Note: the PDK is modified. The flow below ran on ASAP7 with modified .lib files, in which the cells' delays, pin capacitances and power were randomly rescaled. The results are therefore not those of the original ASAP7. The other PDK files (.lef, .gds, wire RC) are unchanged.

### config.mk
export PLATFORM = asap7
export DESIGN_NAME = sync_fifo
export DESIGN_NICKNAME = d
export VERILOG_FILES = /design/src/rtl/fifo_pkg.sv /design/src/rtl/fifo_ram.sv /design/src/rtl/sync_fifo.sv
export SDC_FILE = /design/constraint.sdc
export NUM_CORES = 1
export LEC_CHECK = 0
export BC_NLDM_LIB_FILES = /design/modified/asap7sc7p5t_AO_RVT_FF_nldm_211120.lib /design/modified/asap7sc7p5t_INVBUF_RVT_FF_nldm_220122.lib /design/modified/asap7sc7p5t_OA_RVT_FF_nldm_211120.lib /design/modified/asap7sc7p5t_SIMPLE_RVT_FF_nldm_211120.lib /design/modified/asap7sc7p5t_SEQ_RVT_FF_nldm_220123.lib
export BUFFER_PORTS_ARGS = -buffer_cell BUFx2_ASAP7_75t_R
export CORE_MARGIN = 1.5
export CORE_UTILIZATION = 27
export CORNER = BC
export CTS_BUF_LIST = BUFx4_ASAP7_75t_R
export CTS_CLUSTER_SIZE = 24
export DETAILED_ROUTE_END_ITERATION = 8
export GPL_TIMING_DRIVEN = 0
export PLACE_DENSITY = 0.44
export SLEW_MARGIN = 40
export SYNTH_ARGS = -nofsm -noshare
export SYNTH_HDL_FRONTEND = slang
export SYNTH_HIERARCHICAL = 1
export SYNTH_MINIMUM_KEEP_SIZE = 0
export SYNTH_SLANG_ARGS = --single-unit
export TNS_END_PERCENT = 30
### constraint.sdc
# times in ps, capacitances in fF
create_clock -name clk -period 390 [get_ports clk]
set_input_delay 39 -clock clk [delete_from_list [all_inputs] [get_ports clk]]
set_output_delay 39 -clock clk [all_outputs]
set_load 2 [all_outputs]
### src/rtl/fifo_pkg.sv
// Shared helpers and types for the single-clock FIFO.
package fifo_pkg;

    // Pointer width: enough bits to index DEPTH entries, never less than one.
    function automatic int unsigned fifo_ptr_w(input int unsigned depth);
        int unsigned w;
        w = $clog2(depth);
        return (w < 1) ? 1 : w;
    endfunction

    // Level width: enough bits to hold 0..DEPTH inclusive.
    function automatic int unsigned fifo_lvl_w(input int unsigned depth);
        return $clog2(depth + 1);
    endfunction

    // Sticky error classification used when reporting FIFO status.
    typedef enum logic [1:0] {
        FIFO_OK  = 2'd0,
        FIFO_OVF = 2'd1,
        FIFO_UDF = 2'd2
    } fifo_err_e;

endpackage

### src/rtl/fifo_ram.sv
// Storage array for sync_fifo: one synchronous write port, one asynchronous read port.
module fifo_ram
    import fifo_pkg::*;
#(
    parameter int unsigned DATA_WIDTH = 32,
    parameter int unsigned DEPTH      = 16
) (
    input  logic                           clk,
    input  logic                           wr_en,
    input  logic [fifo_ptr_w(DEPTH)-1:0]   wr_addr,
    input  logic [DATA_WIDTH-1:0]          wr_data,
    input  logic [fifo_ptr_w(DEPTH)-1:0]   rd_addr,
    output logic [DATA_WIDTH-1:0]          rd_data
);

    logic [DATA_WIDTH-1:0] mem_q [DEPTH];

    // Write port; contents are intentionally not reset.
    always_ff @(posedge clk) begin
        if (wr_en) begin
            mem_q[wr_addr] <= wr_data;
        end
    end

    assign rd_data = mem_q[rd_addr];

endmodule

### src/rtl/sync_fifo.sv
// Single-clock FIFO with arbitrary depth, exact level, almost flags and sticky errors.
// Build option: define SYNC_FIFO_FWFT_EN for first-word-fall-through read timing.
module sync_fifo
    import fifo_pkg::*;
#(
    parameter int unsigned DATA_WIDTH = 32,
    parameter int unsigned DEPTH      = 16,
    parameter int unsigned AF_THRESH  = DEPTH - 2,
    parameter int unsigned AE_THRESH  = 2
) (
    input  logic                          clk,
    input  logic                          rst,
    input  logic                          wr_en,
    input  logic [DATA_WIDTH-1:0]         wr_data,
    output logic                          full,
    output logic                          almost_full,
    output logic                          overflow,
    input  logic                          rd_en,
    output logic [DATA_WIDTH-1:0]         rd_data,
    output logic                          rd_valid,
    output logic                          empty,
    output logic                          almost_empty,
    output logic                          underflow,
    output logic [fifo_lvl_w(DEPTH)-1:0]  level
);

    localparam int unsigned PW = fifo_ptr_w(DEPTH);
    localparam int unsigned LW = fifo_lvl_w(DEPTH);

    logic [PW-1:0]         wr_ptr_q, wr_ptr_d;
    logic [PW-1:0]         rd_ptr_q, rd_ptr_d;
    logic [LW-1:0]         level_q, level_d;
    logic                  full_q, full_d;
    logic                  empty_q, empty_d;
    logic                  afull_q, afull_d;
    logic                  aempty_q, aempty_d;
    logic                  ovf_q, ovf_d;
    logic                  udf_q, udf_d;
    logic                  push_ok, pop_ok;
    logic [DATA_WIDTH-1:0] ram_rd_data;

    // Pointer increment with explicit wrap so non-power-of-two depths work.
    function automatic logic [PW-1:0] ptr_inc(input logic [PW-1:0] p);
        return (p == PW'(DEPTH - 1)) ? '0 : p + PW'(1);
    endfunction

    fifo_ram #(
        .DATA_WIDTH (DATA_WIDTH),
        .DEPTH      (DEPTH)
    ) u_ram (
        .clk     (clk),
        .wr_en   (push_ok),
        .wr_addr (wr_ptr_q),
        .wr_data (wr_data),
        .rd_addr (rd_ptr_q),
        .rd_data (ram_rd_data)
    );

    // Accept decisions and next-state pointers, level, flags.
    always_comb begin
        push_ok  = wr_en && !full_q;
        pop_ok   = rd_en && !empty_q;
        wr_ptr_d = wr_ptr_q;
        rd_ptr_d = rd_ptr_q;
        level_d  = level_q;
        ovf_d    = ovf_q | (wr_en & full_q);
        udf_d    = udf_q | (rd_en & empty_q);
        if (push_ok) wr_ptr_d = ptr_inc(wr_ptr_q);
        if (pop_ok)  rd_ptr_d = ptr_inc(rd_ptr_q);
        if (push_ok && !pop_ok)      level_d = level_q + LW'(1);
        else if (pop_ok && !push_ok) level_d = level_q - LW'(1);
        full_d   = (level_d == LW'(DEPTH));
        empty_d  = (level_d == '0);
        afull_d  = (level_d >= LW'(AF_THRESH));
        aempty_d = (level_d <= LW'(AE_THRESH));
    end

    // Control state registers.
    always_ff @(posedge clk) begin
        if (rst) begin
            wr_ptr_q <= '0;
            rd_ptr_q <= '0;
            level_q  <= '0;
            full_q   <= 1'b0;
            empty_q  <= 1'b1;
            afull_q  <= (AF_THRESH == 0);
            aempty_q <= 1'b1;
            ovf_q    <= 1'b0;
            udf_q    <= 1'b0;
        end else begin
            wr_ptr_q <= wr_ptr_d;
            rd_ptr_q <= rd_ptr_d;
            level_q  <= level_d;
            full_q   <= full_d;
            empty_q  <= empty_d;
            afull_q  <= afull_d;
            aempty_q <= aempty_d;
            ovf_q    <= ovf_d;
            udf_q    <= udf_d;
        end
    end

`ifdef SYNC_FIFO_FWFT_EN
    // Head entry is always presented; rd_en acknowledges it.
    assign rd_data  = ram_rd_data;
    assign rd_valid = !empty_q;
`else
    logic [DATA_WIDTH-1:0] rd_data_q, rd_data_d;
    logic                  rd_valid_q, rd_valid_d;

    // Capture the head entry on an accepted pop, otherwise hold data.
    always_comb begin
        rd_data_d  = rd_data_q;
        rd_valid_d = pop_ok;
        if (pop_ok) rd_data_d = ram_rd_data;
    end

    // Read output register.
    always_ff @(posedge clk) begin
        if (rst) begin
            rd_data_q  <= '0;
            rd_valid_q <= 1'b0;
        end else begin
            rd_data_q  <= rd_data_d;
            rd_valid_q <= rd_valid_d;
        end
    end

    assign rd_data  = rd_data_q;
    assign rd_valid = rd_valid_q;
`endif

    assign full         = full_q;
    assign empty        = empty_q;
    assign almost_full  = afull_q;
    assign almost_empty = aempty_q;
    assign overflow     = ovf_q;
    assign underflow    = udf_q;
    assign level        = level_q;

endmodule

### asap7_excerpts/config.mk
# From asap7/config.mk (excerpt)
# The design's config.mk overrides what is set with ?=.
export DONT_USE_CELLS          = *x1p*_ASAP7* *xp*_ASAP7*
export DONT_USE_CELLS          += SDF* ICG*
export MIN_ROUTING_LAYER       ?= M2
export MIN_CLK_ROUTING_LAYER   ?= M4
export MAX_ROUTING_LAYER       ?= M7
### asap7_excerpts/tech.lef
# From asap7/lef/asap7_tech_1x_201209.lef (excerpt)
LAYER M1
  TYPE ROUTING ;
  DIRECTION VERTICAL ;
  PITCH 0.036 ;
  WIDTH 0.018 ;
END M1
LAYER M2
  TYPE ROUTING ;
  DIRECTION HORIZONTAL ;
  WIDTH 0.018 ;
  PITCH 0.045 0.036 ;
END M2
LAYER M3
  TYPE ROUTING ;
  DIRECTION VERTICAL ;
  PITCH 0.036 ;
  WIDTH 0.018 ;
END M3
LAYER M4
  TYPE ROUTING ;
  DIRECTION HORIZONTAL ;
  PITCH 0.048 ;
  WIDTH 0.024 ;
END M4
LAYER M5
  TYPE ROUTING ;
  DIRECTION VERTICAL ;
  PITCH 0.048 ;
  WIDTH 0.024 ;
END M5
LAYER M6
  TYPE ROUTING ;
  DIRECTION HORIZONTAL ;
  PITCH 0.064 ;
  WIDTH 0.032 ;
END M6
LAYER M7
  TYPE ROUTING ;
  DIRECTION VERTICAL ;
  PITCH 0.064 ;
  WIDTH 0.032 ;
  TYPE ROUTING ;
  DIRECTION VERTICAL ;
END M7
# From asap7/lef/asap7sc7p5t_28_R_1x_220121a.lef (excerpt)
SITE asap7sc7p5t
  CLASS CORE ;
  SIZE 0.054 BY 0.270 ;
END asap7sc7p5t
### asap7_excerpts/setRC.tcl
# From asap7/setRC.tcl (excerpt)
# Resistance in kohm and capacitance in fF, per um of wire. Final timing uses extracted values instead.
set_layer_rc -layer M2 -resistance 4.62311E-02 -capacitance 1.84542E-01
set_layer_rc -layer M3 -resistance 3.63251E-02 -capacitance 1.53955E-01
set_layer_rc -layer M4 -resistance 2.03083E-02 -capacitance 1.89434E-01
set_layer_rc -layer M5 -resistance 1.93005E-02 -capacitance 1.71593E-01
set_layer_rc -layer M6 -resistance 1.18619E-02 -capacitance 1.76146E-01
set_layer_rc -layer M7 -resistance 1.25311E-02 -capacitance 1.47030E-01
set_wire_rc -signal -resistance 3.23151E-02 -capacitance 1.73323E-01
set_wire_rc -clock -resistance 5.13971E-02 -capacitance 1.44549E-01
### asap7_excerpts/modified/cells.lib
/* Modified .lib (not the original ASAP7 values) */
/* An excerpt, not the whole library; the values are the modified ones that the flow read. Cells:
   for some kinds of gate, the type with the most instances after synthesis. It also covers part of
   the worst setup path after layout. Some of that path's arcs have their delay table, with only the
   index points near the path's slews and loads. Where several tables fit an arc's edges, the
   slowest sets its delay; tables that set no delay on this path are left out. Further tables are
   examples, with their first few index points only. Units and nominal conditions, the same in each
   file, are given once. Everything else is left out. */
/* /design/modified/asap7sc7p5t_AO_RVT_FF_nldm_211120.lib (modified) */
library (asap7sc7p5t_AO_RVT_FF_nldm_211120) {
  delay_model : table_lookup;
  capacitive_load_unit (1,ff);
  leakage_power_unit : "1pW";
  time_unit : "1ps";
  voltage_unit : "1V";
  input_threshold_pct_fall : 50;
  input_threshold_pct_rise : 50;
  nom_voltage : 0.77;
  output_threshold_pct_fall : 50;
  output_threshold_pct_rise : 50;
  slew_lower_threshold_pct_fall : 10;
  slew_lower_threshold_pct_rise : 10;
  slew_upper_threshold_pct_fall : 90;
  slew_upper_threshold_pct_rise : 90;
  lu_table_template (delay_template_7x7_x1) {
    variable_1 : input_net_transition;
    variable_2 : total_output_net_capacitance;
  }
  power_lut_template (power_template_7x7_x1) {
    variable_1 : input_transition_time;
    variable_2 : total_output_net_capacitance;
  }
  cell (AO21x1_ASAP7_75t_R) {
    area : 0.08748;
    leakage_power () {
      value : 82.0151;
    }
    pin (Y) {
      direction : output;
      function : "(A1 * A2) + (B)";
      timing () {
        related_pin : "A1";
        timing_sense : positive_unate;
        timing_type : combinational;
        cell_rise (delay_template_7x7_x1) {
          index_1 ("5, 10, 20");
          index_2 ("0.72, 1.44");
          values ( \
            "19.3196, 22.8837", \
            "20.6953, 24.2651", \
            "22.9729, 26.608" \
          );
        }
      }
      internal_power () {
        related_pin : "B";
        when : "(!A1 * !A2)";
        rise_power (power_template_7x7_x1) {
          index_1 ("5, 10, 20");
          index_2 ("0.72, 1.44, 2.88");
          values ( \
            "0.0934222, 0.0978173, 0.101629", \
            "0.0889365, 0.092553, 0.096498", \
            "0.08631, 0.0895883, 0.0937545" \
          );
        }
      }
    }
    pin (A1) {
      direction : input;
      capacitance : 0.545607;
      rise_capacitance : 0.545607;
      fall_capacitance : 0.538205;
    }
    pin (A2) {
      direction : input;
      capacitance : 0.558072;
      rise_capacitance : 0.558072;
      fall_capacitance : 0.557921;
    }
    pin (B) {
      direction : input;
      capacitance : 0.558327;
      rise_capacitance : 0.5516;
      fall_capacitance : 0.558327;
    }
  }
}
/* /design/modified/asap7sc7p5t_INVBUF_RVT_FF_nldm_220122.lib (modified) */
library (asap7sc7p5t_INVBUF_RVT_FF_nldm_211120) {
  lu_table_template (delay_template_7x7_x1) {
    variable_1 : input_net_transition;
    variable_2 : total_output_net_capacitance;
  }
  cell (BUFx2_ASAP7_75t_R) {
    area : 0.0729;
    leakage_power () {
      value : 85.239;
    }
    pin (Y) {
      direction : output;
      function : "A";
      timing () {
        related_pin : "A";
        timing_sense : positive_unate;
        timing_type : combinational;
        cell_fall (delay_template_7x7_x1) {
          index_1 ("5, 10, 20, 40, 80");
          index_2 ("11.52, 23.04");
          values ( \
            "28.2084, 42.6092", \
            "29.9292, 44.3459", \
            "33.2406, 47.6495", \
            "38.7016, 53.1288", \
            "46.305, 60.6939" \
          );
        }
      }
    }
    pin (A) {
      direction : input;
      capacitance : 0.530879;
      rise_capacitance : 0.530879;
      fall_capacitance : 0.53057;
    }
  }
  cell (INVx1_ASAP7_75t_R) {
    area : 0.04374;
    leakage_power () {
      value : 29.3546;
    }
    pin (Y) {
      direction : output;
      function : "!A";
      timing () {
        related_pin : "A";
        timing_sense : negative_unate;
        timing_type : combinational;
        cell_rise (delay_template_7x7_x1) {
          index_1 ("20, 40, 80");
          index_2 ("0.72, 1.44, 2.88");
          values ( \
            "9.90243, 13.1722, 18.3247", \
            "13.2042, 17.5403, 24.4424", \
            "17.7474, 23.7008, 32.9015" \
          );
        }
      }
    }
    pin (A) {
      direction : input;
      capacitance : 0.560647;
      rise_capacitance : 0.560616;
      fall_capacitance : 0.560647;
    }
  }
}
/* /design/modified/asap7sc7p5t_OA_RVT_FF_nldm_211120.lib (modified) */
library (asap7sc7p5t_OA_RVT_FF_nldm_211120) {
  lu_table_template (delay_template_7x7_x1) {
    variable_1 : input_net_transition;
    variable_2 : total_output_net_capacitance;
  }
  cell (OA211x2_ASAP7_75t_R) {
    area : 0.11664;
    leakage_power () {
      value : 83.5012;
    }
    pin (Y) {
      direction : output;
      function : "(A1 * B * C) + (A2 * B * C)";
      timing () {
        related_pin : "B";
        timing_sense : positive_unate;
        timing_type : combinational;
        when : "(A1 * A2 * C)";
        cell_fall (delay_template_7x7_x1) {
          index_1 ("5, 10, 20, 40");
          index_2 ("1.44, 2.88");
          values ( \
            "32.9865, 36.7002", \
            "35.0293, 38.7388", \
            "39.064, 42.7789", \
            "48.0426, 51.7157" \
          );
        }
      }
    }
    pin (A1) {
      direction : input;
      capacitance : 0.595283;
      rise_capacitance : 0.590303;
      fall_capacitance : 0.595283;
    }
    pin (A2) {
      direction : input;
      capacitance : 0.627461;
      rise_capacitance : 0.627074;
      fall_capacitance : 0.627461;
    }
    pin (B) {
      direction : input;
      capacitance : 0.480719;
      rise_capacitance : 0.480719;
      fall_capacitance : 0.47332;
    }
    pin (C) {
      direction : input;
      capacitance : 0.491987;
      rise_capacitance : 0.491987;
      fall_capacitance : 0.483056;
    }
  }
}
/* /design/modified/asap7sc7p5t_SIMPLE_RVT_FF_nldm_211120.lib (modified) */
library (asap7sc7p5t_SIMPLE_RVT_FF_nldm_250407) {
  lu_table_template (delay_template_7x7) {
    variable_1 : input_net_transition;
    variable_2 : total_output_net_capacitance;
  }
  power_lut_template (power_template_7x7) {
    variable_1 : input_transition_time;
    variable_2 : total_output_net_capacitance;
  }
  cell (AND2x4_ASAP7_75t_R) {
    area : 0.1458;
    cell_leakage_power : 107.842;
    leakage_power () {
      value : 107.842;
    }
    pin (Y) {
      direction : output;
      function : "(A * B)";
      timing () {
        related_pin : "B";
        timing_sense : positive_unate;
        timing_type : combinational;
        cell_fall (delay_template_7x7) {
          index_1 ("5, 10, 20");
          index_2 ("2.88, 5.76");
          values ( \
            "20.3827, 23.7585", \
            "22.8898, 26.26", \
            "27.6417, 31.0113" \
          );
        }
      }
    }
    pin (A) {
      direction : input;
      capacitance : 0.992895;
      rise_capacitance : 0.992895;
      fall_capacitance : 0.972998;
    }
    pin (B) {
      direction : input;
      capacitance : 0.956824;
      rise_capacitance : 0.955126;
      fall_capacitance : 0.956824;
    }
  }
  cell (NAND2x1_ASAP7_75t_R) {
    area : 0.08748;
    cell_leakage_power : 60.6089;
    leakage_power () {
      value : 60.6089;
    }
    pin (Y) {
      direction : output;
      function : "(!A) + (!B)";
      timing () {
        related_pin : "A";
        timing_sense : negative_unate;
        timing_type : combinational;
        cell_rise (delay_template_7x7) {
          index_1 ("5, 10");
          index_2 ("0.72, 1.44");
          values ( \
            "14.5017, 18.246", \
            "17.5667, 21.3333" \
          );
        }
      }
    }
    pin (A) {
      direction : input;
      capacitance : 0.884764;
      rise_capacitance : 0.884764;
      fall_capacitance : 0.857154;
    }
    pin (B) {
      direction : input;
      capacitance : 0.886051;
      rise_capacitance : 0.884731;
      fall_capacitance : 0.886051;
    }
  }
  cell (NOR2x1_ASAP7_75t_R) {
    area : 0.08748;
    cell_leakage_power : 23.3952;
    leakage_power () {
      value : 23.3952;
    }
    pin (Y) {
      direction : output;
      function : "(!A * !B)";
      timing () {
        related_pin : "A";
        timing_sense : negative_unate;
        timing_type : combinational;
        cell_rise (delay_template_7x7) {
          index_1 ("5, 10, 20");
          index_2 ("0.72, 1.44, 2.88");
          values ( \
            "9.40427, 12.0226, 17.1436", \
            "11.0935, 13.7954, 18.942", \
            "13.2697, 16.4911, 22.2099" \
          );
        }
      }
      internal_power () {
        related_pin : "B";
        rise_power (power_template_7x7) {
          index_1 ("5, 10");
          index_2 ("0.72, 1.44");
          values ( \
            "0.536155, 0.548545", \
            "0.522379, 0.532654" \
          );
        }
      }
    }
    pin (A) {
      direction : input;
      capacitance : 0.980496;
      rise_capacitance : 0.947475;
      fall_capacitance : 0.980496;
    }
    pin (B) {
      direction : input;
      capacitance : 0.993771;
      rise_capacitance : 0.993771;
      fall_capacitance : 0.992007;
    }
  }
  cell (OR2x2_ASAP7_75t_R) {
    area : 0.08748;
    cell_leakage_power : 85.4392;
    leakage_power () {
      value : 85.4392;
    }
    pin (Y) {
      direction : output;
      function : "(A) + (B)";
      timing () {
        related_pin : "A";
        timing_sense : positive_unate;
        timing_type : combinational;
        cell_fall (delay_template_7x7) {
          index_1 ("5, 10, 20");
          index_2 ("1.44, 2.88");
          values ( \
            "26.5923, 30.5237", \
            "28.4898, 32.4179", \
            "32.0656, 35.9954" \
          );
        }
      }
    }
    pin (A) {
      direction : input;
      capacitance : 0.614307;
      rise_capacitance : 0.600817;
      fall_capacitance : 0.614307;
    }
    pin (B) {
      direction : input;
      capacitance : 0.612085;
      rise_capacitance : 0.612085;
      fall_capacitance : 0.611474;
    }
  }
  cell (XNOR2x2_ASAP7_75t_R) {
    area : 0.16038;
    cell_leakage_power : 89.5317;
    leakage_power () {
      value : 89.5317;
    }
    pin (Y) {
      direction : output;
      function : "(A * B) + (!A * !B)";
      timing () {
        related_pin : "A";
        timing_sense : non_unate;
        timing_type : combinational;
        cell_rise (delay_template_7x7) {
          index_1 ("5, 10");
          index_2 ("1.44, 2.88, 5.76");
          values ( \
            "30.2735, 33.5839, 39.5273", \
            "31.9604, 35.2787, 41.2161" \
          );
        }
      }
    }
    pin (A) {
      direction : input;
      capacitance : 1.03895;
      rise_capacitance : 1.0328;
      fall_capacitance : 1.03895;
    }
    pin (B) {
      direction : input;
      capacitance : 0.973766;
      rise_capacitance : 0.973766;
      fall_capacitance : 0.881488;
    }
  }
}
/* /design/modified/asap7sc7p5t_SEQ_RVT_FF_nldm_220123.lib (modified) */
library (asap7sc7p5t_SEQ_RVT_FF_nldm_220123) {
  lu_table_template (delay_template_7x7) {
    variable_1 : input_net_transition;
    variable_2 : total_output_net_capacitance;
  }
  power_lut_template (passive_power_template_7x1) {
    variable_1 : input_transition_time;
  }
  cell (DFFHQNx1_ASAP7_75t_R) {
    area : 0.2916;
    leakage_power () {
      value : 82.8839;
    }
    pin (QN) {
      direction : output;
      function : "IQN";
      timing () {
        related_pin : "CLK";
        timing_sense : non_unate;
        timing_type : rising_edge;
        cell_fall (delay_template_7x7) {
          index_1 ("10, 20, 40");
          index_2 ("0.72, 1.44, 2.88, 5.76");
          values ( \
            "39.4828, 43.661, 50.4211, 60.7862", \
            "42.6594, 46.8387, 53.5917, 63.9602", \
            "47.26, 51.4265, 58.178, 68.5462" \
          );
        }
      }
    }
    pin (CLK) {
      direction : input;
      capacitance : 0.574211;
      rise_capacitance : 0.569194;
      fall_capacitance : 0.574211;
      internal_power () {
        when : "(!D * !QN)";
        fall_power (passive_power_template_7x1) {
          index_1 ("5, 10, 20");
          values ( \
            "0.620447, 0.615439, 0.610982" \
          );
        }
      }
    }
    pin (D) {
      direction : input;
      capacitance : 0.683485;
      rise_capacitance : 0.683485;
      fall_capacitance : 0.681182;
    }
    ff (IQN,IQNN) {
      clocked_on : "CLK";
      next_state : "!D";
    }
  }
}
Results with the modified .lib:
# Use of the excerpt's cells after synthesis
[synth_cells_by_type]
columns = ["cell_type", "count", "area_um2"]
rows = [
  ["DFFHQNx1", 564, 164.462],
  ["AO21x1", 456, 39.891],
  ["NOR2x1", 453, 39.628],
  ["NAND2x1", 324, 28.344],
  ["INVx1", 313, 13.691],
  ["OA211x2", 290, 33.826],
  ["BUFx2", 166, 12.101],
  ["OR2x2", 34, 2.974],
  ["AND2x4", 32, 4.666],
  ["XNOR2x2", 11, 1.764],
  ["types not in the excerpt (23)", 280, 35.444],
  ["all cells", 2923, 376.791],
]

# Cell delays on the worst setup path of the routed design
# Extracted parasitics: loads include the wires, and delays are computed at the effective capacitance, not at the whole load.
[layout_path_start]
path_kind = "register to register"
launch_clk_at_ps = 94.0
[layout_arcs]
columns = ["cell_type", "pins", "edges", "input_wire_delay_ps", "input_transition_ps", "load_cap_fF", "cell_delay_ps"]
rows = [
  ["DFFHQNx1", "CLK to QN", "rise to fall", 0.0, 13.4, 2.73, 50.7],
  ["INVx1", "A to Y", "fall to rise", 0.2, 28.5, 2.50, 19.2],
  ["INVx1", "A to Y", "rise to fall", 0.3, 24.9, 1.16, 11.1],
  ["BUFx2", "A to Y", "fall to fall", 0.1, 13.3, 15.31, 32.7],
  ["BUFx2", "A to Y", "fall to fall", 5.4, 50.7, 12.21, 38.2],
  ["OA211x2", "C to Y", "fall to fall", 9.0, 48.1, 1.84, 54.4],
  ["OA33x2", "A2 to Y", "fall to fall", 0.6, 16.7, 2.05, 42.3],
  ["AND2x4", "B to Y", "fall to fall", 0.5, 18.3, 1.84, 25.6],
  ["OR2x2", "A to Y", "fall to fall", 0.4, 9.1, 0.53, 25.7],
  ["OA211x2", "B to Y", "fall to fall", 0.0, 10.6, 0.79, 33.6],
]
[layout_capture]
t_arrival_ps = 444.1
required_ps = 480.8
slack_ps = 36.8

Results with the modified .lib:
==> results_dict.tcl <==
set metrics [dict create \
    crit_required_ps 481 \
    ant_nets 0 \
    synth_top_area_frac 0.436 \
    drc_errors 0 \
    hold_viol_final 0 \
    antenna_cells 0 \
    p_seq_frac 0.447 \
    syn-num-nets 2959 \
    synthTopCellsByArea "DFFHQNx1 (44%), AO21x1 (11%), NOR2x1 (11%)" \
    drt-vias-per-instance 7.53 \
    grt_setup_unrepaired "false" \
    m2_usage 0.216 \
    fin_crit_sh 0.906 \
    cp-start-kind "flop" \
    cts_buffer_depth 3 \
    rrSetupSlack_ps 37 \
    busiest_layer "M2" \
    grt_usage 0.0861 \
    place.gp.congestion 0.577 \
    ir_drop_mv 3.08 \
    grt_max_degree 17 \
    port_buffers 79 \
    drt_wl_total_mm 12.0 \
    p_leak_nw 204 \
    crit_arrival_ps 444 \
    status "finished, final reports clean" \
    clock-sinks 564 \
    cp_top_family "compound AO/OA/AOI/OAI gates" \
    slew-limit-headroom 0.553 \
    crit_fanout 10 \
    fmax_mhz 2830 \
    io_pins 80 \
    pwr-share-clk 0.281 \
    start_util 0.273 \
    end_kind "flop" \
    hold-path-endpoint "u_ram/mem_q[14][6]" \
    path_class "flop to flop" \
    timing.max_cap.violations 0 \
    syn_to_final_growth_pct 10.8 \
    p_switching_w 0.00186 \
    use_m3 0.166 \
    synth_area_leader_cell "DFFHQNx1" \
    min_from "wr_data[6]" \
    fin_skew_ps 7.31 \
    p_comb_frac 0.273 \
    path_buf_inv 4 \
    core_area_um2 1380 \
    cts_tree "done" \
    yosys_warnings 33 \
    cpPeakStageDelay_ps 54 \
    drive_gt1_frac 0.337 \
    yosys_most_used_dff "DFFHQNx1" \
    fillers 6706 \
    drv_slew 0 \
    grt_pass1_wl_mm 16.4 \
    grt_overflow 0 \
    clk_latency_ps 94 \
    r2r_cells 9 \
    period_needed_ps 353 \
    ys_types 33 \
    internal_power_w 0.00395 \
    clockRootBuffer "BUFx4" \
    crit_slowest_cell "OA211x2" \
    wl_per_cell_um 3.28 \
    power.total_w 0.00581 \
    synth_most_common_cell "DFFHQNx1" \
    grt_pass1_vias 24063 \
    cts_resized 0 \
    syn_area_um2 377 \
    hp-class "input port to flop" \
    yosysSeqAreaShare 0.436 \
    vias 27575 \
    rows 137 \
    nNetsFinal 3286 \
    ys_ff_latch 564 \
    fin_setup_tns_ps 0 \
    die_area_um2 1630 \
    dpl.hpwl_mm 8.20 \
    whs_path_depth 4 \
    clk_pin_slew_ps 14 \
    cp_cell_sequence "INVx1 -> INVx1 -> BUFx2 -> BUFx2 -> OA211x2 -> OA33x2 -> AND2x4 -> OR2x2 -> OA211x2" \
    cts_buffers 115 \
    ys_top_cells_by_count "DFFHQNx1 (564), AO21x1 (456), NOR2x1 (453)" \
    htreeDepth 3 \
    worst_pin_slew_ps 143 \
    reg2reg_from "rd_ptr_q[0]" \
    die_h_um 40.4 \
    sw_frac_of_total 0.320 \
    async_reset_ff_frac 0 \
    setup_viol 0 \
    syn_inst 2923 \
    drt_iter0_markers 602 \
    globalRoutem4Util 0.0208 \
    synth.avg_cell_area_um2 0.129 \
    drt_pass1_iterations 4 \
    die_width_um 40.4 \
    p_per_area_nw_per_um2 13900 \
    rr_endpoint "rd_data[25]" \
]
how the worst max path moves through the flow:
stage,from,end,slack (ps),cells past startpoint
after global placement,rd_ptr_q[0],rd_data[26],35,9
after floorplan,rd_ptr_q[0],rd_data[0],102,9
final,rd_ptr_q[0],rd_data[25],37,9
after CTS,rd_ptr_q[0],rd_data[29],40,9
after detailed placement,rd_ptr_q[0],rd_data[26],35,9
after global routing,rd_ptr_q[0],rd_data[26],28,9
cells in the final DEF (no fill, tap or decap), types with 2 or more instances in the layout:
cell,count
XNOR2x2,11
BUFx6f,50
BUFx2,376
BUFx3,21
AO21x1,456
AOI211x1,2
AND2x2,17
NOR2x1,453
AND5x1,8
AND2x4,32
AND3x1,11
OR2x2,34
AND4x1,3
OAI21x1,2
DFFHQNx1,564
OA211x2,290
BUFx4,117
INVx6,2
OA21x2,65
OA33x2,64
NAND2x2,2
BUFx12f,12
INVx2,10
NAND2x1,324
OR3x1,3
INVx1,371
OR4x1,2
BUFx4f,9
flip-flops by register name (all words and copies together) (netlist names):
| register | cells |
|---|---|
| underflow | 1 |
| full | 1 |
| rd_data | 32 |
| empty | 1 |
| wr_ptr_q | 4 |
| rd_valid | 1 |
| almost_empty | 1 |
| level | 5 |
| u_ram/mem_q | 512 |
| overflow | 1 |
| rd_ptr_q | 4 |
| almost_full | 1 |
tightest hold or removal path: cells and delay by family:
| kind | cells | cell delay [ps] |
|---|---|---|
| buffers and inverters | 3 | 50 |
| AO/OA/AOI/OAI | 1 | 29 |
logic make-up (layout without fill, tap and decap cells):
family                 count (synthesis)  after routing  synth area share
flip-flops                           564            564             0.436
AND/OR/NAND/NOR                      893            893             0.214
AO/OA/AOI/OAI                        881            881             0.240
XOR/XNOR                              11             11           0.00468
buffers and inverters                574            971             0.104
final cells by class:
cell class              instances  area (um2)  share of cell area
multi-input cells            1785         173               0.414
inverters                     316        13.9              0.0334
flip-flops and latches        564         164               0.394
repair buffers                210        15.3              0.0367
clock inverters                70        3.38             0.00810
plain buffers                 258        25.4              0.0609
clock buffers                 117        11.9              0.0286
well taps                     343        10.0              0.0240
power by group through the flow:
stage | clock network, W | logic [W] | registers [W]
after floorplan | 0 | 0.00127 | 0.00264
after global placement | 0 | 0.00155 | 0.00266
after detailed placement | 0 | 0.00155 | 0.00266
after CTS | 0.00166 | 0.00159 | 0.00260
after global routing | 0.00175 | 0.00166 | 0.00261
final | 0.00163 | 0.00158 | 0.00259
layer usage:
layer	wire length [um]	up-vias
M7	0	-
M6	0	0
M5	297	0
M4	738	241
M3	5510	1217
M2	5460	15777
M1	-	10340
through the flow:
step / cell area [um2] / hold slack [ps] / utilization / instances / setup WS (ps)
finish: 417 / 12.8 / 0.302 / 3663 / 36.8
global route: 417 / 0.0613 / 0.302 / 3663 / 28.4
CTS: 417 / 0.197 / 0.302 / 3654 / 40.4
detailed placement: 393 / 59.9 / 0.284 / 3345 / 35.3
global placement: 393 / 60.4 / 0.284 / 3345 / 35.2
floorplan: 377 / 35.8 / - / 2923 / 102
what timing repair did:
action	4_1_cts	5_1_grt
setup buffers	0	0
endpoints found under the hold margin	382	22
hold buffers	122	9
Power figures use the tool's default switching activity.
